## src/rtl/memory_arbiter.sv

```systemverilog
// memory_arbiter: N-port front end for memory_unit. Each requester raises its
// own req_execute; one winner is chosen (fixed priority or round-robin), its
// command is registered onto the memory handshake, and completion returns
// rd_data plus a one-cycle req_done pulse to that port. A per-port lock keeps
// the grant on the owner between transactions.

`ifndef MEMORY_ADDR_WIDTH
`define MEMORY_ADDR_WIDTH 16
`endif
`ifndef MEMORY_DATA_WIDTH
`define MEMORY_DATA_WIDTH 16
`endif

module memory_arbiter #(
    parameter int NUM_PORTS  = 2,
    parameter int ADDR_WIDTH = `MEMORY_ADDR_WIDTH,
    parameter int DATA_WIDTH = `MEMORY_DATA_WIDTH,
    parameter int FUNC_WIDTH = 2,
    parameter int ARB_MODE   = 0
) (
    input  logic                            clk,
    input  logic                            rst,
    input  logic [NUM_PORTS-1:0]            req_execute,
    input  logic [NUM_PORTS-1:0]            req_lock,
    input  logic [NUM_PORTS*FUNC_WIDTH-1:0] req_func,
    input  logic [NUM_PORTS*ADDR_WIDTH-1:0] req_address,
    input  logic [NUM_PORTS*DATA_WIDTH-1:0] req_write_data,
    output logic [NUM_PORTS-1:0]            req_done,
    output logic [NUM_PORTS-1:0]            grant,
    output logic [DATA_WIDTH-1:0]           rd_data,
    output logic                            busy,
    output logic                            mem_execute,
    output logic [FUNC_WIDTH-1:0]           mem_func,
    output logic [ADDR_WIDTH-1:0]           mem_address,
    output logic [DATA_WIDTH-1:0]           mem_write_data,
    input  logic                            mem_ready,
    input  logic [DATA_WIDTH-1:0]           mem_read_data
);

    localparam int IDX_W = (NUM_PORTS > 1) ? $clog2(NUM_PORTS) : 1;

    typedef enum logic [1:0] {
        S_IDLE  = 2'd0,
        S_ISSUE = 2'd1,
        S_WAIT  = 2'd2,
        S_DONE  = 2'd3
    } state_t;

    state_t state_q, state_d;

    logic [NUM_PORTS-1:0]  grant_q, grant_d;
    logic [NUM_PORTS-1:0]  req_done_q, req_done_d;
    logic                  busy_q, busy_d;
    logic                  mem_execute_q, mem_execute_d;
    logic [FUNC_WIDTH-1:0] mem_func_q, mem_func_d;
    logic [ADDR_WIDTH-1:0] mem_address_q, mem_address_d;
    logic [DATA_WIDTH-1:0] mem_write_data_q, mem_write_data_d;
    logic [DATA_WIDTH-1:0] rd_data_q, rd_data_d;
    logic [IDX_W-1:0]      rr_ptr_q, rr_ptr_d;
    logic [IDX_W-1:0]      owner_q, owner_d;
    logic                  lock_valid_q, lock_valid_d;

    // Per-port views of the packed request buses.
    logic [FUNC_WIDTH-1:0] func_arr  [NUM_PORTS];
    logic [ADDR_WIDTH-1:0] addr_arr  [NUM_PORTS];
    logic [DATA_WIDTH-1:0] wdata_arr [NUM_PORTS];

    for (genvar gi = 0; gi < NUM_PORTS; gi++) begin : g_unpack
        assign func_arr[gi]  = req_func[gi*FUNC_WIDTH +: FUNC_WIDTH];
        assign addr_arr[gi]  = req_address[gi*ADDR_WIDTH +: ADDR_WIDTH];
        assign wdata_arr[gi] = req_write_data[gi*DATA_WIDTH +: DATA_WIDTH];
    end

    logic [NUM_PORTS-1:0]  owner_oh;
    logic [NUM_PORTS-1:0]  win_oh;
    logic [IDX_W-1:0]      owner_next;
    logic                  lock_active;
    logic [NUM_PORTS-1:0]  eligible;
    logic                  win_found;
    logic [IDX_W-1:0]      win_idx;
    logic [FUNC_WIDTH-1:0] win_func;
    logic [ADDR_WIDTH-1:0] win_addr;
    logic [DATA_WIDTH-1:0] win_wdata;

    assign owner_oh   = {{(NUM_PORTS-1){1'b0}}, 1'b1} << owner_q;
    assign win_oh     = {{(NUM_PORTS-1){1'b0}}, 1'b1} << win_idx;
    assign owner_next = (owner_q == IDX_W'(NUM_PORTS-1)) ? '0 : owner_q + IDX_W'(1);

    // The lock only holds while the owner keeps its req_lock high; the cycle it
    // drops, every port is eligible again in that same IDLE cycle.
    assign lock_active = lock_valid_q && |(req_lock & owner_oh);
    assign eligible    = lock_active ? (req_execute & owner_oh) : req_execute;

    // Winner search: smallest distance from the start index, wrapping modulo
    // NUM_PORTS. Fixed priority is simply a search that always starts at 0.
    always_comb begin
        int start_i;
        int dist_i;
        int best_i;
        start_i   = (ARB_MODE == 1) ? int'(rr_ptr_q) : 0;
        best_i    = NUM_PORTS;
        dist_i    = 0;
        win_found = 1'b0;
        win_idx   = '0;
        win_func  = '0;
        win_addr  = '0;
        win_wdata = '0;
        for (int j = 0; j < NUM_PORTS; j++) begin
            dist_i = j - start_i;
            if (dist_i < 0) begin
                dist_i = dist_i + NUM_PORTS;
            end
            if (eligible[j] && (dist_i < best_i)) begin
                best_i    = dist_i;
                win_found = 1'b1;
                win_idx   = IDX_W'(j);
                win_func  = func_arr[j];
                win_addr  = addr_arr[j];
                win_wdata = wdata_arr[j];
            end
        end
    end

    // FSM state register.
    always_ff @(posedge clk or negedge rst) begin
        if (!rst) begin
            state_q <= S_IDLE;
        end else begin
            state_q <= state_d;
        end
    end

    // FSM next-state logic.
    always_comb begin
        state_d = state_q;
        case (state_q)
            S_IDLE:  if (mem_ready && win_found) state_d = S_ISSUE;
            S_ISSUE: if (!mem_ready)             state_d = S_WAIT;
            S_WAIT:  if (mem_ready)              state_d = S_DONE;
            S_DONE:                              state_d = S_IDLE;
            default:                             state_d = S_IDLE;
        endcase
    end

    // FSM outputs and datapath: next values for every registered output.
    always_comb begin
        grant_d          = grant_q;
        req_done_d       = '0;
        busy_d           = busy_q;
        mem_execute_d    = mem_execute_q;
        mem_func_d       = mem_func_q;
        mem_address_d    = mem_address_q;
        mem_write_data_d = mem_write_data_q;
        rd_data_d        = rd_data_q;
        rr_ptr_d         = rr_ptr_q;
        owner_d          = owner_q;
        lock_valid_d     = lock_valid_q;
        case (state_q)
            S_IDLE: begin
                if (lock_valid_q && !lock_active) begin
                    lock_valid_d = 1'b0;
                    grant_d      = '0;
                end
                if (mem_ready && win_found) begin
                    owner_d          = win_idx;
                    grant_d          = win_oh;
                    busy_d           = 1'b1;
                    mem_execute_d    = 1'b1;
                    mem_func_d       = win_func;
                    mem_address_d    = win_addr;
                    mem_write_data_d = win_wdata;
                end
            end
            S_ISSUE: begin
                if (!mem_ready) begin
                    mem_execute_d = 1'b0;
                end
            end
            S_WAIT: begin
                if (mem_ready) begin
                    rd_data_d    = mem_read_data;
                    req_done_d   = owner_oh;
                    rr_ptr_d     = owner_next;
                    lock_valid_d = |(req_lock & owner_oh);
                end
            end
            S_DONE: begin
                busy_d = 1'b0;
                if (!lock_valid_q) begin
                    grant_d = '0;
                end
            end
            default: ;
        endcase
    end

    // Registered outputs and arbitration state.
    always_ff @(posedge clk or negedge rst) begin
        if (!rst) begin
            grant_q          <= '0;
            req_done_q       <= '0;
            busy_q           <= 1'b0;
            mem_execute_q    <= 1'b0;
            mem_func_q       <= '0;
            mem_address_q    <= '0;
            mem_write_data_q <= '0;
            rd_data_q        <= '0;
            rr_ptr_q         <= '0;
            owner_q          <= '0;
            lock_valid_q     <= 1'b0;
        end else begin
            grant_q          <= grant_d;
            req_done_q       <= req_done_d;
            busy_q           <= busy_d;
            mem_execute_q    <= mem_execute_d;
            mem_func_q       <= mem_func_d;
            mem_address_q    <= mem_address_d;
            mem_write_data_q <= mem_write_data_d;
            rd_data_q        <= rd_data_d;
            rr_ptr_q         <= rr_ptr_d;
            owner_q          <= owner_d;
            lock_valid_q     <= lock_valid_d;
        end
    end

    assign grant          = grant_q;
    assign req_done       = req_done_q;
    assign busy           = busy_q;
    assign mem_execute    = mem_execute_q;
    assign mem_func       = mem_func_q;
    assign mem_address    = mem_address_q;
    assign mem_write_data = mem_write_data_q;
    assign rd_data        = rd_data_q;

endmodule

```

## config.mk

```make
export PLATFORM = ihp-sg13g2
export DESIGN_NAME = memory_arbiter
export DESIGN_NICKNAME = d
export VERILOG_FILES = /design/src/rtl/memory_arbiter.sv
export SDC_FILE = /design/constraint.sdc
export NUM_CORES = 1
export LEC_CHECK = 0
export BUFFER_PORTS_ARGS = -buffer_cell sg13g2_buf_2
export CAP_MARGIN = 20
export CELL_PAD_IN_SITES_DETAIL_PLACEMENT = 2
export CELL_PAD_IN_SITES_GLOBAL_PLACEMENT = 2
export CORE_ASPECT_RATIO = 1.25
export CORE_MARGIN = 25
export CORE_UTILIZATION = 33
export DETAILED_ROUTE_END_ITERATION = 8
export GPL_TIMING_DRIVEN = 0
export HOLD_SLACK_MARGIN = 0.02
export PLACE_DENSITY_LB_ADDON = 0.1
export SLEW_MARGIN = 20
export SYNTH_ARGS = -nofsm -noshare
export SYNTH_HDL_FRONTEND = slang
export SYNTH_SLANG_ARGS = --single-unit
export TNS_END_PERCENT = 5
```

## constraint.sdc

```tcl
create_clock -name clk -period 1.9 [get_ports clk]
set_clock_uncertainty 0.1 [all_clocks]
set_input_delay 0.285 -clock clk [delete_from_list [all_inputs] [get_ports clk]]
set_output_delay 0.285 -clock clk [all_outputs]
set_load 0.03 [all_outputs]
```

==> Word-level counts from Yosys, hierarchy flattened <==
Cells that the tools add are included.
{ "word_totals": {"ff_bits": 60, "inputBits": 91, "output_inout_bits": 56, "word_cells": 70} }
{ "classes": {"n_reduce_logical": 17, "mux": 28, "magnitude_cmp": 1, "n_eq_ne": 9, "bitwise": 2, "shift": 2} }
{ "op_table": {"columns": ["cell", "n"], "rows": [
  ["$mux W16", 4],
  ["$lt A2 B32 Y1 const A", 1],
  ["$mux W2", 12],
  ["$reduce_and A3 Y1", 4],
  ["$ne A2 B2 Y1 const B", 5],
  ["$pmux W2 S4", 1],
  ["$mux W1", 7],
  ["$pmux W1 S2", 3],
  ["$reduce_and A2 Y1", 3],
  ["$reduce_bool A2 Y1", 3],
  ["$and A2 B2 Y2", 2],
  ["$eq A2 B2 Y1 const B", 2],
  ["$logic_and A1 B1 Y1", 4],
  ["$pmux W2 S2", 1],
  ["$shl A1 B1 Y2 const A", 2],
  ["$ne A3 B3 Y1 const B", 1],
  ["$eq A2 B1 Y1 const B", 1],
  ["$logic_not A2 Y1", 1],
  ["$reduce_or A2 Y1", 1],
  ["$logic_not A1 Y1", 1]
]} }

==> Longest topological paths before layout <==
Gate-level depths: netlist of run 1.
{ "depth": {"word_depth": 12, "ltp_mapped": 7, "mapped_depth_nobuf": 4} }

==> Worst setup path after synthesis of run 1 <==
No wires, ideal clock.
{ "synth_timing": {"kind": "input -> register", "start": "input port mem_ready", "end": "register mem_func_q[0], in the netlist mem_func[0]", "arrival_ps": 883, "path_slack_ps": 797, "path_stages": 6, "setup_time_ps": 120, "cell_sequence": "nor2b_1 and4_1 buf_4 buf_8 nand2_1 nand3_1"} }
{ "synth_via": {"elab_chain_len": 2} }
{ "synth_rtl": {"columns": ["item", "line_no", "source"], "rows": [
  ["start: declaration", "36", "input logic mem_ready,"],
  ["$logic_and A1 B1 Y1", "164", "if (mem_ready && win_found) begin"],
  ["$reduce_and A2 Y1 (no line)", null, null],
  ["end signal: assignment", "216", "mem_func_q <= mem_func_d;"],
  ["end: declaration", "55", "logic [FUNC_WIDTH-1:0] mem_func_q, mem_func_d;"]
]} }
Every way passes these cells.
A chain may end at the register's enable or synchronous reset.

==> Worst setup path after layout of run 1 <==
{ "layout_timing": {"start": "register lock_valid_q", "end": "register mem_address_q[8], in the netlist mem_address[8]"} }
{ "layout_via": {"elab_chain_len": 8, "elab_cells_between_ends": 11} }
{ "layout_rtl": {"columns": ["item", "line_no", "source"], "rows": [
  ["start: declaration", "61", "logic lock_valid_q, lock_valid_d;"],
  ["start signal: assignment", "222", "lock_valid_q <= lock_valid_d;"],
  ["$logic_and A1 B1 Y1 (*)", "91", "assign lock_active = lock_valid_q && |(req_lock & owner_oh);"],
  ["$mux W2 (*)", "92", "assign eligible = lock_active ? (req_execute & owner_oh) : req_execute;"],
  ["$mux W2", "113", "if (eligible[j] && (dist_i < best_i)) begin"],
  ["$lt A2 B32 Y1", "113", null],
  ["$logic_and A1 B1 Y1", "113", null],
  ["$mux W1", "113", null],
  ["$logic_and A1 B1 Y1", "164", null],
  ["$reduce_and A2 Y1 (no line)", null, null],
  ["end signal: assignment", "217", "mem_address_q <= mem_address_d;"],
  ["end: declaration", "56", "logic [ADDR_WIDTH-1:0] mem_address_q, mem_address_d;"]
]} }
Every way passes the cells marked *; elsewhere a longest branch is shown, timed or not.

==> results.toml, run 1 <==
[finish]
diodes = 0
fin_area_sq_mm = 0.00809
final_cell_mix = "157 x buf_2, 60 x dfrbpq_1, 45 x inv_1"
post-route-util = 0.481
fillers = 1117
area_delta_synth_final_pct = 41.1
fin_nets = 618
layout_commonest_cell = "buf_2"
final_cells = 529
drive_gt1_frac = 0.371

[place]
io_buffers = 146
gp_congestion = 0.560
dpl.hpwl_microns = 15000
placed_area_sq_mm = 0.00732
dp.cells = 508

[timing]
post-route-period-util = 0.887
tightestPinTransition_ps = 270
fin_crit_ps = 1680
slew_violations = 0
drv_fanout = 1
finalHoldViolations = 0
setup_tns_ps = 0
slew_headroom = 0.892
max_freq_ghz = 0.594
grt_setup_unrepaired = "false"
setup_viol = 0

[die]
io_pins = 147
num_rows = 38
dieArea_sq_mm = 0.0332
die_h_microns = 197
taps = 0
start_util = 0.341
core-area_sq_mm = 0.0168
die_width_microns = 168

[worst_setup_path]
slowest_stage = "a221oi_1"
path_cells = "buf_8, buf_1, nor2b_1, a221oi_1, buf_4, buf_2, buf_8, buf_2, a21o_1, nand3_1"
timing.critical_path.required_ps = 1970
critical_path_arrival_ps = 1750
cp_max_fo = 8
r2r_start = "lock_valid_q"
worst_path_largest_cell_delay_ps = 210
critPathCaptureType = "flip-flop"
start_kind = "flip-flop"
startpoint = "lock_valid_q"
critPathKind = "reg2reg"

[clock_tree]
numCtsBuffers = 17
cts.htree.levels = 4
clock_sinks = 60
clk_latency_ps = 300
clock_tree.root_cell = "buf_8"
cts_tree = "done"
cts.path.max_buffers = 2
cts.reportedPaths.clkPinSlew_ps = 30

[status]
status = "finished, violations left"
failed_checks = "max-fanout violations"

[yosys]
synth_area_leaders = "dfrbpq_1 51%, a21o_1 7.5%, nand4_1 6.6%"
synth_nets = 418
synth_seq_cells = 60
syn_avg_cell_area_sq_um = 17.5
syn_area_sq_mm = 0.00574
synth.distinct_cells = 25
syn_inst = 327
yosys_warnings = 1
synth-seq-area-share = 0.512
yosys.area.top_type = "dfrbpq_1"
yosysTopAreaCellShare = 0.512

[detailed_routing]
routed_via_density = 5.57
highest_layer = "Metal4"
drt_iter0_markers = 127
wl_metal2_microns = 10300
post-route-drc-count = 0
drt_wl_total_microns = 18500
wl_per_cell_microns = 34.9
antenna_left = 0
dr.pass1.iters = 4
vias = 2947
wl_metal4_microns = 72
dr_wl_metal3_microns = 8110

[global_routing]
grt_remaining_overflow = 0
grt_use_total = 0.0762
grt_pass1_wl_microns = 27000
antenna_found_initial = 0
grt_pass1_vias = 3421
grt_max_degree = 17

[worst_hold_path]
hold_start = "req_address[7]"
hold_path.class = "in2reg"

[flow_run]
drv_cap = 0

[power_and_ir_drop]
p_per_area_mw_per_mm2 = 814
p_leak_nw = 590
ir_worst_vdd_v = 0.00878
total_power_mw = 6.59
[final cells by class]
class	count	area (sq um)	share of cell area
clock buffer	17	749	0.0926
timing repair buffer	181	1590	0.196
inverter	41	223	0.0276
sequential	60	2940	0.363
clock inverter	4	21.8	0.00269
buffer	26	475	0.0587
multi-input combinational	200	2100	0.259
[worst max-delay path, delay by kind of cell (launching register included)]
family,cells,cell delay [ps]
and+or+nand+nor,2,170
DFF,1,180
buffers and inverters,6,770
AOI/OAI and AO/OA,2,340
[through the flow]
step	hold slack (ps)	setup WS [ps]
after floorplan	213	797
after global placement	187	459
after detailed placement	197	-5.88
after CTS	61.1	118
after global routing	62.8	56.3
final	81.3	215
[cell families (layout without fill, tap and decap cells)]
group | count (synthesis) | count (layout) | synth area share
compound gates | 48 | 48 | 0.0999
buf+inv | 67 | 269 | 0.122
flops | 60 | 60 | 0.512
mux | 16 | 16 | 0.0506
simple gates | 136 | 136 | 0.215
[report_power, final]
group | internal, mW | total (mW) | switching [mW]
clock network | 1.26 | 1.75 | 0.487
registers | 2.53 | 2.72 | 0.190
logic | 0.865 | 2.11 | 1.25
total | 4.66 | 6.59 | 1.92
[what timing repair did]
action	4_1_cts	5_1_grt
hold buffers	0	0
setup buffers	0	0
gates resized for setup	1	3
hold endpoints to repair	0	0
setup endpoints to repair	1	10
[synthesized netlist by cell type]
cell type  number
dfrbpq_1       60
inv_1          41
nand2_1        40
nand3_1        39
nand4_1        35
a21o_1         34
mux2_1         16
buf_8          15
buf_2           7
o21ai_1         7
nor2_1          6
buf_4           4
nor2b_1         4
a21oi_1         3
nand2b_1        3
a22oi_1         2
and2_1          2
or2_1           2
a21oi_2         1
a221oi_1        1
and3_1          1
and4_1          1
nand3b_1        1
or2_2           1
or4_2           1
[per-layer routing]
| metal | vias to the layer above | track usage |
|---|---|---|
| Metal1 | 1570 | - |
| Metal2 | 1365 | 0.194 |
| Metal3 | 12 | 0.119 |
| Metal4 | 0 | 0 |
| Metal5 | - | 0 |
[sequential cells by signal (all words and copies together) (netlist names)]
| register | cells |
|---|---|
| grant | 2 |
| state_q | 2 |
| mem_write_data | 16 |
| mem_func | 2 |
| mem_execute | 1 |
| lock_valid_q | 1 |
| rd_data | 16 |
| mem_address | 16 |
| req_done | 2 |
| owner_q | 1 |
| busy | 1 |
[path summary, 6_finish.rpt]
kind | slack (ps) | to | depth (start not counted)
setup / recovery | 220 | mem_address[8] | 10
hold / removal | 80 | mem_address[7] | 3
setup reg to reg | 220 | mem_address[8] | 10
hold reg to reg | 200 | grant[0] | 2
max in group asynchronous | 690 | rd_data[2] | 5
min in group asynchronous | 390 | mem_write_data[5] | 3
Power figures use the tool's default switching activity.
==> run 2: changes to the inputs <==
--- a/config.mk
+++ b/config.mk
@@ -5,17 +5,19 @@
 export SDC_FILE = /design/constraint.sdc
 export NUM_CORES = 1
 export LEC_CHECK = 0
+export ABC_AREA = 1
 export BUFFER_PORTS_ARGS = -buffer_cell sg13g2_buf_2
 export CAP_MARGIN = 20
 export CELL_PAD_IN_SITES_DETAIL_PLACEMENT = 2
 export CELL_PAD_IN_SITES_GLOBAL_PLACEMENT = 2
 export CORE_ASPECT_RATIO = 1.25
 export CORE_MARGIN = 25
-export CORE_UTILIZATION = 33
+export CORE_UTILIZATION = 31
 export DETAILED_ROUTE_END_ITERATION = 8
 export GPL_TIMING_DRIVEN = 0
 export HOLD_SLACK_MARGIN = 0.02
 export PLACE_DENSITY_LB_ADDON = 0.1
+export RECOVER_POWER = 50
 export SLEW_MARGIN = 20
 export SYNTH_ARGS = -nofsm -noshare
 export SYNTH_HDL_FRONTEND = slang
==> run 2 against run 1 <==
The run still ends with max-fanout violations unresolved. Critical endpoint is now mem_write_data[15]. Sequential power about the same. Setup slack got worse by 33 ps. Largest power group unchanged. Critical path depth increased by 3. Largest cell class unchanged.
==> results.toml, run 2 <==
[worst_setup_path]
startpoint = "owner_q"
worst_path_largest_cell_delay_ps = 220
start_kind = "flip-flop"
cp_max_fo = 8
timing.critical_path.required_ps = 1970
r2r_start = "owner_q"
cp_top_family = "buffers and inverters"
slowest_stage = "dfrbpq_1"
critical_path_arrival_ps = 1790
cpMostUsedCell = "nand2_1"
reg2reg_depth = 13
rr_endpoint = "mem_write_data[15]"
endpoint = "mem_write_data[15]"
crit_buf_inv = 6
worst-path-stages = 13
critPathKind = "reg2reg"
critPathCaptureType = "flip-flop"
regToRegSetupSlack_ps = 180
path_cells = "nand3_1, nand2_1, buf_8, buf_2, nand2_1, nand2_2, nor2_2, inv_2, buf_1, buf_2, buf_1, nand2_1, nand2_1"

[yosys]
syn_avg_cell_area_sq_um = 15.5
synth_seq_cells = 60
synth_nets = 436
synth_flop_cell = "dfrbpq_1"
yosysMostFrequentCell = "nand2_1"
yosysTopAreaCellShare = 0.549
synth-seq-area-share = 0.549
syn_inst = 345
synthTopCellsByCount = "146 x nand2_1, 60 x dfrbpq_1, 41 x inv_1, 38 x o21ai_1, 16 x mux2_1"
synth.distinct_cells = 18
synth_area_leaders = "dfrbpq_1 55%, nand2_1 20%, o21ai_1 6.4%"
yosys_warnings = 1
yosys.area.top_type = "dfrbpq_1"
syn_area_sq_mm = 0.00535

[clock_tree]
cts_tree = "done"
clock_tree.root_cell = "buf_8"
cts.reportedPaths.clkPinSlew_ps = 30
cts.path.max_buffers = 2
hold_buffers = 0
clock_sinks = 60
cts.htree.levels = 4
numCtsBuffers = 17
clk_latency_ps = 290

[die]
io_pins = 147
die_width_microns = 168
dieArea_sq_mm = 0.0330
start_util = 0.319
num_rows = 38
core-area_sq_mm = 0.0168
taps = 0
die_h_microns = 197

[global_routing]
grt_remaining_overflow = 0
antenna_found_initial = 0
grt_use_total = 0.0706
grt_pass1_vias = 3195
grt_max_degree = 17
grt_pass1_wl_microns = 24900

[place]
io_buffers = 146
gp_congestion = 0.574
dpl.hpwl_microns = 13800
placed_area_sq_mm = 0.00688

[timing]
slew_violations = 0
drv_fanout = 1
grt_setup_unrepaired = "false"
setup_tns_ps = 0
post-route-period-util = 0.904
timing.hold.ws_ps = 87.7
finalHoldViolations = 0
slew_headroom = 0.901
max_freq_ghz = 0.582
setup_viol = 0
fin_crit_ps = 1720
tightestPinTransition_ps = 249

[power_and_ir_drop]
seqPwrFrac = 0.434
ir_worst_vdd_v = 0.0114
p_sw_frac = 0.291
internal_power_mw = 4.45
p_per_area_mw_per_mm2 = 823
clkPwrFrac = 0.279
p_leak_nw = 609
total_power_mw = 6.27
p_sw_mw = 1.82
comb_power_share = 0.287

[status]
status = "finished, violations left"
failed_checks = "max-fanout violations"

[detailed_routing]
dr.pass1.iters = 4
wl_per_cell_microns = 31.6
routed_via_density = 5.19
post-route-drc-count = 0
antenna_left = 0
vias = 2802
dr_wl_metal3_microns = 7780
wl_metal2_microns = 9290
drt_iter0_markers = 96
wl_metal4_microns = 16
drt_wl_total_microns = 17100

[finish]
fillers = 1137
drive_gt1_frac = 0.317
area_delta_synth_final_pct = 42.4
multi_input_area_sq_mm = 0.00195
diodes = 0
fin_nets = 629
final_cell_mix = "146 x nand2_1, 133 x buf_2, 60 x dfrbpq_1"
fin_area_sq_mm = 0.00762
post-route-util = 0.455
regArea_sq_mm = 0.00294
layout_commonest_cell = "nand2_1"

[worst_hold_path]
hold_path.class = "in2reg"

[flow_run]
drv_cap = 0
run 2: cell types whose count changed after synthesis, sizes merged, moves of 2 or more:
cell,delta
a21o,-33
a22oi,-2
and2,-2
buf,-10
inv,+2
nand2,+115
nand2b,-3
nand3,-37
nand4,-35
nor2b,-4
o21ai,+31
or2,-3
run 2: cell families after synthesis:
logic type / count (synthesis) / share of synthesized area
AND/OR/NAND/NOR: 166 / 0.235
buffers and inverters: 59 / 0.0865
AO/OA/AOI/OAI: 44 / 0.0753
flip-flops: 60 / 0.549
multiplexers: 16 / 0.0543
run 2: area by class of cell:
class                   instances  share of cell area
plain buffers                  16              0.0295
clock buffers                  17              0.0983
clock inverters                 4             0.00286
inverters                      43              0.0312
multi-input cells             226               0.256
flip-flops and latches         60               0.386
repair buffers                174               0.197
run 2: how the worst min path moves through the flow:
stage	start	endpoint	slack (ps)	cells past startpoint
6_report	mem_ready	state_q[1]	90	2
5_1_grt	mem_read_data[8]	rd_data[8]	70	2
2_1_floorplan	owner_q	req_done[0]	170	1
3_5_place_dp	mem_write_data[0]	mem_write_data[0]	180	2
4_1_cts	mem_read_data[15]	rd_data[15]	60	2
3_3_place_gp	mem_execute	mem_execute	180	2
run 2: power by group through the flow:
stage               Clock, mW  Combinational, mW  Sequential [mW]
finish                   1.75               1.80             2.72
global route             1.82               1.98             2.77
CTS                      1.78               1.90             2.73
detailed placement          0               1.88             2.73
global placement            0               1.80             2.72
floorplan                   0              0.596             3.20
run 2: metrics by stage:
| step | setup slack (ps) | cells |
|---|---|---|
| 6_report | 182 | 540 |
| 5_1_grt | 2.81 | 540 |
| 4_1_cts | 39.3 | 540 |
| 3_5_place_dp | -172 | 519 |
| 3_3_place_gp | 432 | 491 |
| 2_1_floorplan | 697 | 345 |
run 2: timing repair:
action / CTS / global route
gates resized for setup: 2 / 3
setup endpoints to repair: 24 / 29
setup buffers: 0 / 0
cloned: 0 / 0
run 2: per-layer routing:
layer | vias up | global-route usage | share of wire
Metal5 | - | 0 | 0
Metal4 | 0 | 0 | 0.00094
Metal3 | 9 | 0.114 | 0.46
Metal2 | 1298 | 0.175 | 0.54
Metal1 | 1495 | - | -
==> run 3: changes to the inputs <==
--- a/config.mk
+++ b/config.mk
@@ -16,6 +16,7 @@
 export DETAILED_ROUTE_END_ITERATION = 8
 export GPL_TIMING_DRIVEN = 0
 export HOLD_SLACK_MARGIN = 0.02
+export MAX_ROUTING_LAYER = Metal4
 export PLACE_DENSITY_LB_ADDON = 0.1
 export RECOVER_POWER = 50
 export SLEW_MARGIN = 20
==> run 3 against run 2 <==
The flow still finishes with violations (max-fanout violations). Via count rose by 0.86%. Routed wire length about the same. Total power is essentially flat. Die area unchanged. Combinational power about the same. Final area hardly changed. Critical path type unchanged. Critical endpoint is now mem_write_data[6]. Highest routed layer unchanged.
==> results.toml, run 3 (same netlist as run 2, synthesis figures left out) <==
[status]
status = "finished, violations left"
failed_checks = "max-fanout violations"

[place]
io_buffers = 146
pre_cts_slack_ps = -172
dpl.hpwl_microns = 13800
dp.cells = 519
gp_congestion = 0.720
placed_area_sq_mm = 0.00688

[timing]
setup_tns_ps = 0
post-route-period-util = 0.926
grt_setup_unrepaired = "false"
drv_fanout = 1
fin_crit_ps = 1760
timing.final.ws_setup_ps = 141
max_freq_ghz = 0.569
timing.hold.ws_ps = 89.1
finalHoldViolations = 0
setup_viol = 0
slew_violations = 0
slew_headroom = 0.902
tightestPinTransition_ps = 245

[worst_hold_path]
holdPathStages = 2
min_to = "state_q[1]"
hold_start = "mem_ready"
hold_path.class = "in2reg"

[worst_setup_path]
cp_max_fo = 8
r2r_start = "owner_q"
rr_endpoint = "mem_write_data[6]"
critPathKind = "reg2reg"
worst_path_largest_cell_delay_ps = 210
regToRegSetupSlack_ps = 140
crit_buf_inv = 6
critPathCaptureType = "flip-flop"
slowest_stage = "dfrbpq_1"
critical_path_arrival_ps = 1830
reg2reg_depth = 13
start_kind = "flip-flop"
path_cells = "nand3_1, nand2_1, buf_8, buf_2, nand2_1, nand2_2, nor2_2, buf_4, buf_2, buf_4, buf_1, nand2_1, nand2_1"
timing.critical_path.required_ps = 1970
cp_top_family = "buffers and inverters"
cpMostUsedCell = "nand2_1"

[global_routing]
grt_use_total = 0.0980
antenna_found_initial = 0
grt_pass1_vias = 3207
grt_pass1_wl_microns = 25000
grt_remaining_overflow = 0
grt_max_degree = 17

[clock_tree]
numCtsBuffers = 17
cts_post_setup_buffers_inserted = 0
clock_tree.root_cell = "buf_8"
clk_latency_ps = 290
cts.reportedPaths.clkPinSlew_ps = 30
cts.htree.levels = 4
cts_tree = "done"
cts.path.max_buffers = 2
clock_sinks = 60

[finish]
fillers = 1136
fin_nets = 629
final_cell_mix = "146 x nand2_1, 131 x buf_2, 60 x dfrbpq_1"
layout_commonest_cell = "nand2_1"
area_delta_synth_final_pct = 42.4
regArea_sq_mm = 0.00294
diodes = 0
drive_gt1_frac = 0.313
final_cells = 540
multi_input_area_sq_mm = 0.00195
fin_area_sq_mm = 0.00762
post-route-util = 0.455

[detailed_routing]
antenna_left = 0
wl_per_cell_microns = 31.6
dr_wl_metal3_microns = 7750
drt_iter0_markers = 86
routed_via_density = 5.23
drt_wl_total_microns = 17100
dr.pass1.iters = 4
wl_metal2_microns = 9280
wl_metal4_microns = 42
vias = 2826
post-route-drc-count = 0

[power_and_ir_drop]
p_per_area_mw_per_mm2 = 824
total_power_mw = 6.28
p_leak_nw = 610
ir_worst_vdd_v = 0.0114

[die]
die_h_microns = 197
num_rows = 38
dieArea_sq_mm = 0.0330
taps = 0
start_util = 0.319
die_width_microns = 168
io_pins = 147
core-area_sq_mm = 0.0168

[flow_run]
drv_cap = 0
==> run 3: changes by cell type in the layout (fill, tap and decap cells not counted) <==
cell   previous run  this run
buf_1            49        51
buf_2           133       131
==> run 3: power breakdown <==
| group | internal [mW] | switching (mW) |
|---|---|---|
| combinational | 0.659 | 1.14 |
| sequential | 2.52 | 0.199 |
| clock | 1.26 | 0.485 |
| total | 4.45 | 1.83 |
==> run 3: area by class of cell <==
| class | count | area share |
|---|---|---|
| plain buffers | 16 | 0.0295 |
| multi-input cells | 226 | 0.256 |
| clock buffers | 17 | 0.0984 |
| flip-flops and latches | 60 | 0.386 |
| inverters | 43 | 0.0312 |
| clock inverters | 4 | 0.00286 |
| repair buffers | 174 | 0.196 |
==> run 3: worst register-to-register path, stage by stage, from the launching register on <==
cell	delay (ps)
dfrbpq_1	210
nand3_1	60
nand2_1	80
buf_8	90
buf_2	130
nand2_1	70
nand2_2	100
nor2_2	90
buf_4	110
buf_2	130
buf_4	130
buf_1	180
nand2_1	100
nand2_1	50
==> run 3: how the worst max path moves through the flow <==
stage	cells after the start	slack [ps]	startpoint	endpoint
6_report	13	140	owner_q	mem_write_data[6]
2_1_floorplan	10	700	req_lock[1]	mem_address[0]
5_1_grt	13	0.03	owner_q	mem_write_data[6]
3_3_place_gp	11	430	req_lock[1]	mem_write_data[11]
4_1_cts	13	40	owner_q	mem_write_data[15]
3_5_place_dp	14	-170	req_lock[1]	mem_write_data[1]
==> run 3: layer usage <==
layer / track usage / part of all wire
Metal4: 0 / 0.0025
Metal5: - / 0
Metal3: 0.114 / 0.45
Metal2: 0.175 / 0.54
==> run 3: repair_timing <==
item / in CTS / in global routing
hold buffers: 0 / 0
setup endpoints to repair: 24 / 29
gates resized for setup: 2 / 2
